**src/rtl/disp_pkg.sv**
```systemverilog
`default_nettype none
// +--------------------------------------------------------------------------+
// | disp_pkg: shared constants, types and helpers for the display scanner.   |
// | Revision: 1.0                                                            |
// +--------------------------------------------------------------------------+
package disp_pkg;

  localparam int SEG_MAX_W = 64;
  localparam logic [SEG_MAX_W-1:0] SEG_OFF = '1;

  localparam int IDX_MAX_W = 8;
  typedef logic [IDX_MAX_W-1:0] digit_idx_t;

  // Keep at least one index bit so a 1-digit build still elaborates.
  function automatic int idx_width(input int digits);
    return (digits < 2) ? 1 : $clog2(digits);
  endfunction

endpackage
`default_nettype wire

```
**src/rtl/sseg_slot_timer.sv**
```systemverilog
`default_nettype none
// +--------------------------------------------------------------------------+
// | sseg_slot_timer: slot counter and digit index with enable/freeze.        |
// | Revision: 1.0                                                            |
// +--------------------------------------------------------------------------+
module sseg_slot_timer
  import disp_pkg::*;
#(
  parameter int DIGITS    = 4,
  parameter int SLOT_LOG2 = 16,
  localparam int IDX_W    = idx_width(DIGITS)
) (
  input  logic                 clk,
  input  logic                 rst,
  input  logic                 en,
  output logic [SLOT_LOG2-1:0] slot_cnt,
  output logic [IDX_W-1:0]     idx,
  output logic                 frame_start
);

  localparam digit_idx_t LAST_IDX = digit_idx_t'(DIGITS - 1);

  logic [SLOT_LOG2-1:0] slot_q, slot_d;
  logic [IDX_W-1:0]     idx_q, idx_d;

  always_comb begin
    slot_d = slot_q;
    idx_d  = idx_q;
    if (en) begin
      slot_d = slot_q + SLOT_LOG2'(1);
      if (&slot_q) begin
        idx_d = (idx_q == LAST_IDX[IDX_W-1:0]) ? '0 : idx_q + IDX_W'(1);
      end
    end
  end

  always_ff @(posedge clk) begin
    if (rst) begin
      slot_q <= '0;
      idx_q  <= '0;
    end else begin
      slot_q <= slot_d;
      idx_q  <= idx_d;
    end
  end

  assign slot_cnt    = slot_q;
  assign idx         = idx_q;
  assign frame_start = en && (slot_q == '0) && (idx_q == '0);

endmodule
`default_nettype wire

```
**src/rtl/sseg_scan_ctrl.sv**
```systemverilog
`default_nettype none
// +--------------------------------------------------------------------------+
// | sseg_scan_ctrl: multiplexed N-digit scanner with PWM, blanking, shadow.  |
// | Revision: 1.0                                                            |
// +--------------------------------------------------------------------------+
module sseg_scan_ctrl
  import disp_pkg::*;
#(
  parameter int DIGITS    = 4,
  parameter int SEG_W     = 8,
  parameter int SLOT_LOG2 = 16,
  parameter int BRIGHT_W  = 4,
  localparam int IDX_W    = idx_width(DIGITS)
) (
  input  logic                    clk,
  input  logic                    rst,
  input  logic                    en,
  input  logic [DIGITS*SEG_W-1:0] din,
  input  logic [DIGITS-1:0]       blank,
  input  logic [BRIGHT_W-1:0]     bright,
  output logic [SEG_W-1:0]        sseg,
  output logic [DIGITS-1:0]       an,
  output logic [IDX_W-1:0]        digit_idx,
  output logic                    frame_tick
);

  logic [SLOT_LOG2-1:0]    slot_cnt;
  logic [IDX_W-1:0]        idx;
  logic                    frame_start;

  logic [DIGITS*SEG_W-1:0] shadow_q, shadow_d;
  logic [DIGITS-1:0]       an_q, an_d;
  logic [SEG_W-1:0]        sseg_q, sseg_d;
  logic                    frame_tick_q;

  logic [BRIGHT_W-1:0]     phase;
  logic                    lit;
  logic                    show;
  logic                    unused_slot_bits;

  sseg_slot_timer #(
    .DIGITS    (DIGITS),
    .SLOT_LOG2 (SLOT_LOG2)
  ) u_timer (
    .clk         (clk),
    .rst         (rst),
    .en          (en),
    .slot_cnt    (slot_cnt),
    .idx         (idx),
    .frame_start (frame_start)
  );

  assign phase            = slot_cnt[SLOT_LOG2-1 -: BRIGHT_W];
  assign unused_slot_bits = ^slot_cnt;
  assign lit              = (&bright) || (phase < bright);
  assign show             = en && lit && !blank[idx];

  // Decode from the next shadow so the capture cycle already shows the new frame.
  assign shadow_d = frame_start ? din : shadow_q;

  always_comb begin
    sseg_d = show ? shadow_d[idx*SEG_W +: SEG_W] : SEG_OFF[SEG_W-1:0];
    an_d   = '1;
    for (int k = 0; k < DIGITS; k++) begin
      if (show && (idx == IDX_W'(k))) begin
        an_d[k] = 1'b0;
      end
    end
  end

  always_ff @(posedge clk) begin
    if (rst) begin
      shadow_q     <= '1;
      an_q         <= '1;
      sseg_q       <= SEG_OFF[SEG_W-1:0];
      frame_tick_q <= 1'b0;
    end else begin
      shadow_q     <= shadow_d;
      an_q         <= an_d;
      sseg_q       <= sseg_d;
      frame_tick_q <= frame_start;
    end
  end

  assign sseg       = sseg_q;
  assign an         = an_q;
  assign digit_idx  = idx;
  assign frame_tick = frame_tick_q;

endmodule
`default_nettype wire

```
**config.mk**
```make
export PLATFORM = ihp-sg13g2
export DESIGN_NAME = sseg_scan_ctrl
export DESIGN_NICKNAME = d
export VERILOG_FILES = /design/src/rtl/disp_pkg.sv /design/src/rtl/sseg_slot_timer.sv /design/src/rtl/sseg_scan_ctrl.sv
export SDC_FILE = /design/constraint.sdc
export NUM_CORES = 1
export LEC_CHECK = 0
export BUFFER_PORTS_ARGS = -buffer_cell sg13g2_buf_2
export CORE_MARGIN = 35
export CORE_UTILIZATION = 46
export CTS_CLUSTER_SIZE = 5
export DETAILED_ROUTE_END_ITERATION = 10
export GPL_ROUTABILITY_DRIVEN = 0
export PLACE_DENSITY = 0.79
export SYNTH_ARGS = -nofsm -noshare
export SYNTH_HDL_FRONTEND = slang
export SYNTH_SLANG_ARGS = --single-unit
```
**constraint.sdc**
```tcl
create_clock -name clk -period 2.14 [get_ports clk]
set_input_delay 0.107 -clock clk [delete_from_list [all_inputs] [get_ports clk]]
set_output_delay 0.107 -clock clk [all_outputs]
set_load 0.02 [all_outputs]
```
==> impl_metrics.tcl, run 1 <==
set metrics [dict create \
    critPathLaunchType "flip-flop" \
    vdd_drop_max_v 0.00645 \
    wire_per_inst_microns 24.7 \
    antenna_cells 0 \
    h-tree-depth 4 \
    synth.avg_cell_area_sq_um 17.3 \
    cts_sinks 63 \
    final_util 0.608 \
    vias_per_cell 5.69 \
    antenna_found_initial 0 \
    io_pins 58 \
    drtIter0Drc 193 \
    grt_pass1_vias 2990 \
    layout-drive-gt1-share 0.158 \
    clock.fmax_mhz 513 \
    grt_max_degree 17 \
    netlist_area_sq_mm 0.00614 \
    yosys_warnings 1 \
    cts_tree "done" \
    comb_power_share 0.105 \
    powerDensity_mw_per_mm2 361 \
    route.detailed.drc 0 \
    drv_cap 0 \
    n_fill_cell 653 \
    final-hold-violation-count 0 \
    ys_seq_area_frac 0.503 \
    violations "fanout limit" \
    cts_buffer_depth 2 \
    yosysUniqueCellTypes 32 \
    grt_pass1_wl_microns 19200 \
    synthFlopType "dfrbpq_1" \
    clk_latency_ns 0.34 \
    crit_arrival_ns 2.16 \
    initial_core_util 0.486 \
    whs_ns 0.0192 \
    p_sw_w 0.000477 \
    fp-row-count 29 \
    hold_path.class "in2reg" \
    die_x_microns 186 \
    max_slew_margin 0.861 \
    cts-root-buf "buf_4" \
    cts_hold_buf 14 \
    hpwl_microns 10000 \
    cts-resized-gates 0 \
    end_kind "flip-flop" \
    swShare 0.172 \
    drv_fanout 1 \
    wirelength_microns 12700 \
    nWellTaps 0 \
    path_clk_slew_ns 0.03 \
    crit_type "reg2reg" \
    p_int_w 0.00229 \
    die_h_microns 186 \
    synth.area.top_cells "dfrbpq_1 (50%), mux2_1 (6.8%), nand2b_1 (4.3%)" \
    nets 557 \
    critPathRequiredTime_ns 2.35 \
    rsz0062_at_grt "no" \
    fp.coreArea_sq_mm 0.0126 \
    synth_cells 355 \
    routed-via-count 2921 \
    post-route-period-util 0.911 \
    cts_buffers 17 \
    yosys.area.top_type_share 0.503 \
    die_area_sq_mm 0.0344 \
    ys_seq_elements 63 \
    first_pass_iters 4 \
    grt_usage 0.0502 \
    setup-tns-final_ns 0 \
    period_minus_slack_ns 1.95 \
    slew_viol_final 0 \
    outcome "complete, but fails checks" \
    worstMarginPinSlew_ns 0.348 \
    worstPathMaxFanout 8 \
    antenna_left 0 \
    p_clk_frac 0.317 \
    io_buffers 57 \
    area_delta_synth_final_pct 25.2 \
    cts_setup_buffers 0 \
    clock_skew_ns 0.00449 \
    synth_top_cell_by_area "dfrbpq_1" \
    overflow 0 \
    setup_viol 0 \
    p_leak_nw 357 \
    placedCellCount 479 \
    seq_power_share 0.578 \
    fin_cells 513 \
]
==> registers in the layout, indices dropped and copies added (netlist names) <==
signal and count:
sseg 8, shadow_q 32, frame_tick 1, an 4
u_timer.slot_cnt 16, u_timer.idx 2
==> worst max-delay path, stage by stage (launching register included) <==
cell           delay (ns)
dfrbpq_1             0.19
buf_1                0.15
nor4_2               0.14
and3_1               0.20
and2_1               0.20
buf_1                0.21
buf_1                0.20
a21oi_1              0.10
nand2b_1             0.05
dlygate4sd3_1        0.37
==> cells in the mapped netlist (3+ instances only) <==
cell type,instances
a21oi_1,28
a22oi_1,8
and3_1,5
and4_1,4
buf_1,12
buf_2,7
buf_8,6
dfrbpq_1,63
inv_1,19
mux2_1,23
nand2_1,13
nand2b_1,29
nand3_1,11
nand4_1,19
nor2_1,26
nor2b_1,4
nor4_2,3
o21ai_1,29
or2_1,18
xnor2_1,4
xor2_1,9
==> kinds of logic after synthesis <==
group,synth area share
compound gates,0.103
xor+xnor,0.0307
buf+inv,0.0668
flops,0.503
mux,0.0742
other cells,0.00118
simple gates,0.221
==> final timing paths <==
path | startpoint | end | slack (ns) | cells past startpoint
max | u_timer.idx[0] | shadow_q[1] | 0.19 | 9
min | din[24] | shadow_q[24] | 0.02 | 3
max reg2reg | u_timer.idx[0] | shadow_q[1] | 0.19 | 9
min reg2reg | u_timer.slot_cnt[4] | u_timer.slot_cnt[4] | 0.36 | 2
==> metrics by stage <==
stage          power (W)  setup WS, ns  area, sq um
2_1_floorplan    0.00181         0.878         6590
3_3_place_gp     0.00187         0.666         7020
3_5_place_dp     0.00188         0.590         7020
4_1_cts          0.00278         0.244         7650
5_1_grt          0.00287        0.0828         7680
6_report         0.00277         0.190         7680
==> power groups by stage <==
stage	clock network, W	logic (W)	registers (W)
floorplan	0	0.000201	0.00161
global placement	0	0.000257	0.00161
detailed placement	0	0.000263	0.00161
CTS	0.000900	0.000282	0.00160
global route	0.000947	0.000318	0.00160
finish	0.000878	0.000291	0.00160
==> cells in the final DEF (no fill, tap or decap), types with 2 or more instances in the layout <==
cell type	n
dfrbpq_1	63
tiehi	63
buf_2	57
buf_1	31
nand2b_1	29
o21ai_1	29
a21oi_1	28
nor2_1	26
mux2_1	23
inv_1	20
nand4_1	19
or2_1	18
buf_8	16
dlygate4sd3_1	16
nand2_1	13
nand3_1	11
xor2_1	9
a22oi_1	8
and3_1	5
nor2b_1	4
and4_1	4
xnor2_1	4
nor4_2	3
nor3_1	2
and2_1	2
a221oi_1	2
nor3_2	2
==> routing by layer <==
layer	global-route usage	wire [microns]	up-vias
Metal3	0.0807	5620	94
Metal2	0.125	6640	1292
Metal4	0	428	0
Metal5	0	0	-
Metal1	-	-	1535
==> final cells by class <==
cell class | count | area [sq um] | share of cell area
clock buffer | 17 | 392 | 0.0510
clock inverter | 1 | 5.44 | 0.000709
sequential | 63 | 3090 | 0.402
timing repair buffer | 104 | 1000 | 0.131
tie | 63 | 457 | 0.0595
multi-input combinational | 246 | 2630 | 0.343
inverter | 19 | 103 | 0.0135
Note: power is estimated with default switching activity, not from simulation.
==> run 2, diff against run 1 <==
clock period = 2 ns   (was 2.14 ns; I/O delays follow)
==> impl_metrics.tcl, run 2 (synthesized netlist as in run 1, its figures left out) <==
set metrics [dict create \
    r2r_cells 7 \
    cp_slowest_cell "dfrbpq_1" \
    grt_pass1_wl_microns 19500 \
    drtIter0Drc 94 \
    cts-resized-gates 0 \
    final_util 0.611 \
    clk_latency_ns 0.33 \
    critPathRequiredTime_ns 2.20 \
    setup-tns-final_ns 0 \
    die_area_sq_mm 0.0344 \
    swShare 0.174 \
    max_slew_margin 0.866 \
    violations "fanout limit" \
    setup_viol 0 \
    cts_hold_buf 18 \
    area_delta_synth_final_pct 25.8 \
    path_common_cell "buf_1" \
    p_clk_frac 0.317 \
    p_int_w 0.00245 \
    holdPathStages 3 \
    io_buffers 57 \
    outcome "complete, but fails checks" \
    grt_max_degree 17 \
    first_pass_iters 4 \
    cts_buffer_depth 2 \
    cts_buffers 17 \
    die_x_microns 186 \
    fp.coreArea_sq_mm 0.0126 \
    routed-via-count 2911 \
    period_minus_slack_ns 1.55 \
    drv_fanout 1 \
    comb_power_share 0.106 \
    grt.metal2_usage 0.127 \
    overflow 0 \
    slew_viol_final 0 \
    n_fill_cell 670 \
    place_worst_setup_slack_ns 0.484 \
    cts_tree "done" \
    cpPeakStageDelay_ns 0.22 \
    setup_ws_ns 0.447 \
    top_usage_layer "Metal2" \
    layout-drive-gt1-share 0.157 \
    grt_usage 0.0512 \
    multiInputGateArea_sq_mm 0.00263 \
    p_sw_w 0.000516 \
    worstPathCellList "nor3_1, and3_1, buf_1, buf_1, a21oi_1, o21ai_1, a22oi_1" \
    antenna_found_initial 0 \
    route.detailed.drc 0 \
    crit_arrival_ns 1.76 \
    rsz0062_at_grt "no" \
    hold_path.class "in2reg" \
    end_kind "flip-flop" \
    grt_pass1_vias 2939 \
    powerDensity_mw_per_mm2 385 \
    final_cell_mix "dfrbpq_1 (63), tiehi (63), buf_2 (57)" \
    regArea_sq_mm 0.00309 \
    initial_core_util 0.486 \
    vias_per_cell 5.64 \
    worstMarginPinSlew_ns 0.335 \
    drv_cap 0 \
    critPathLaunchType "flip-flop" \
    vdd_drop_max_v 0.00902 \
    cp_top_family "simple AND/OR/NAND/NOR gates" \
    regMostFlops "shadow_q" \
    wire_per_inst_microns 24.9 \
    h-tree-depth 4 \
    worstPathMaxFanout 8 \
    path_clk_slew_ns 0.03 \
    hpwl_microns 10100 \
    cts_sinks 63 \
    clock_skew_ns 0.00478 \
    cp.depth 7 \
    cts_setup_buffers 0 \
    finalPower_w 0.00297 \
    nWellTaps 0 \
    io_pins 58 \
    wl_metal4_microns 333 \
    crit_type "reg2reg" \
    die_h_microns 186 \
    grtUsagemetal3 0.0824 \
    fp-row-count 29 \
    clock.fmax_mhz 644 \
    antenna_cells 0 \
    metal3_length_microns 5770 \
    nets 560 \
    cts-root-buf "buf_4" \
    wl_metal2_microns 6730 \
    use_metal4 0 \
    largest_reg_flops 32 \
    p_leak_nw 353 \
    antenna_left 0 \
    whs_ns 0.0175 \
    wirelength_microns 12800 \
    path_buf_inv 2 \
    seq_power_share 0.577 \
    post-route-period-util 0.777 \
    final-hold-violation-count 0 \
]
==> run 2: changes by cell type in the layout (fill, tap and decap cells not counted) <==
cell	change
buf_1	+1
dlygate4sd3_1	+2
==> run 2: tightest hold or removal path, cell delays in order <==
cell    delay (ns)
buf_2         0.05
mux2_1        0.08
or2_1         0.06
==> run 2: final timing paths <==
check | startpoint | end | slack [ns]
setup reg to reg | u_timer.slot_cnt[12] | sseg[5] | 0.45
hold reg to reg | shadow_q[21] | shadow_q[21] | 0.37
hold / removal | din[25] | shadow_q[25] | 0.02
setup / recovery | u_timer.slot_cnt[12] | sseg[5] | 0.45
==> run 2: layout make-up <==
| type | count | share of cell area |
|---|---|---|
| timing repair buffer | 107 | 0.135 |
| inverter | 19 | 0.0134 |
| multi-input combinational | 246 | 0.341 |
| sequential | 63 | 0.400 |
| clock inverter | 1 | 0.000705 |
| tie | 63 | 0.0592 |
| clock buffer | 17 | 0.0508 |
==> run 2: layer usage <==
metal	share of wire	vias to the layer above
Metal1	-	1531
Metal2	0.52	1302
Metal3	0.45	78
Metal4	0.026	0
Metal5	0	-
==> run 2: power groups by stage <==
stage          registers [W]  clock network, W  logic, W
6_report             0.00171          0.000942  0.000315
5_1_grt              0.00172           0.00101  0.000343
4_1_cts              0.00171          0.000963  0.000309
3_5_place_dp         0.00173                 0  0.000284
3_3_place_gp         0.00172                 0  0.000278
2_1_floorplan        0.00173                 0  0.000215
==> run 2: through the flow <==
step,cell area (sq um),instances
final,7720,516
after global routing,7720,516
after CTS,7720,516
after detailed placement,7030,480
after global placement,7030,480
after floorplan,6590,417
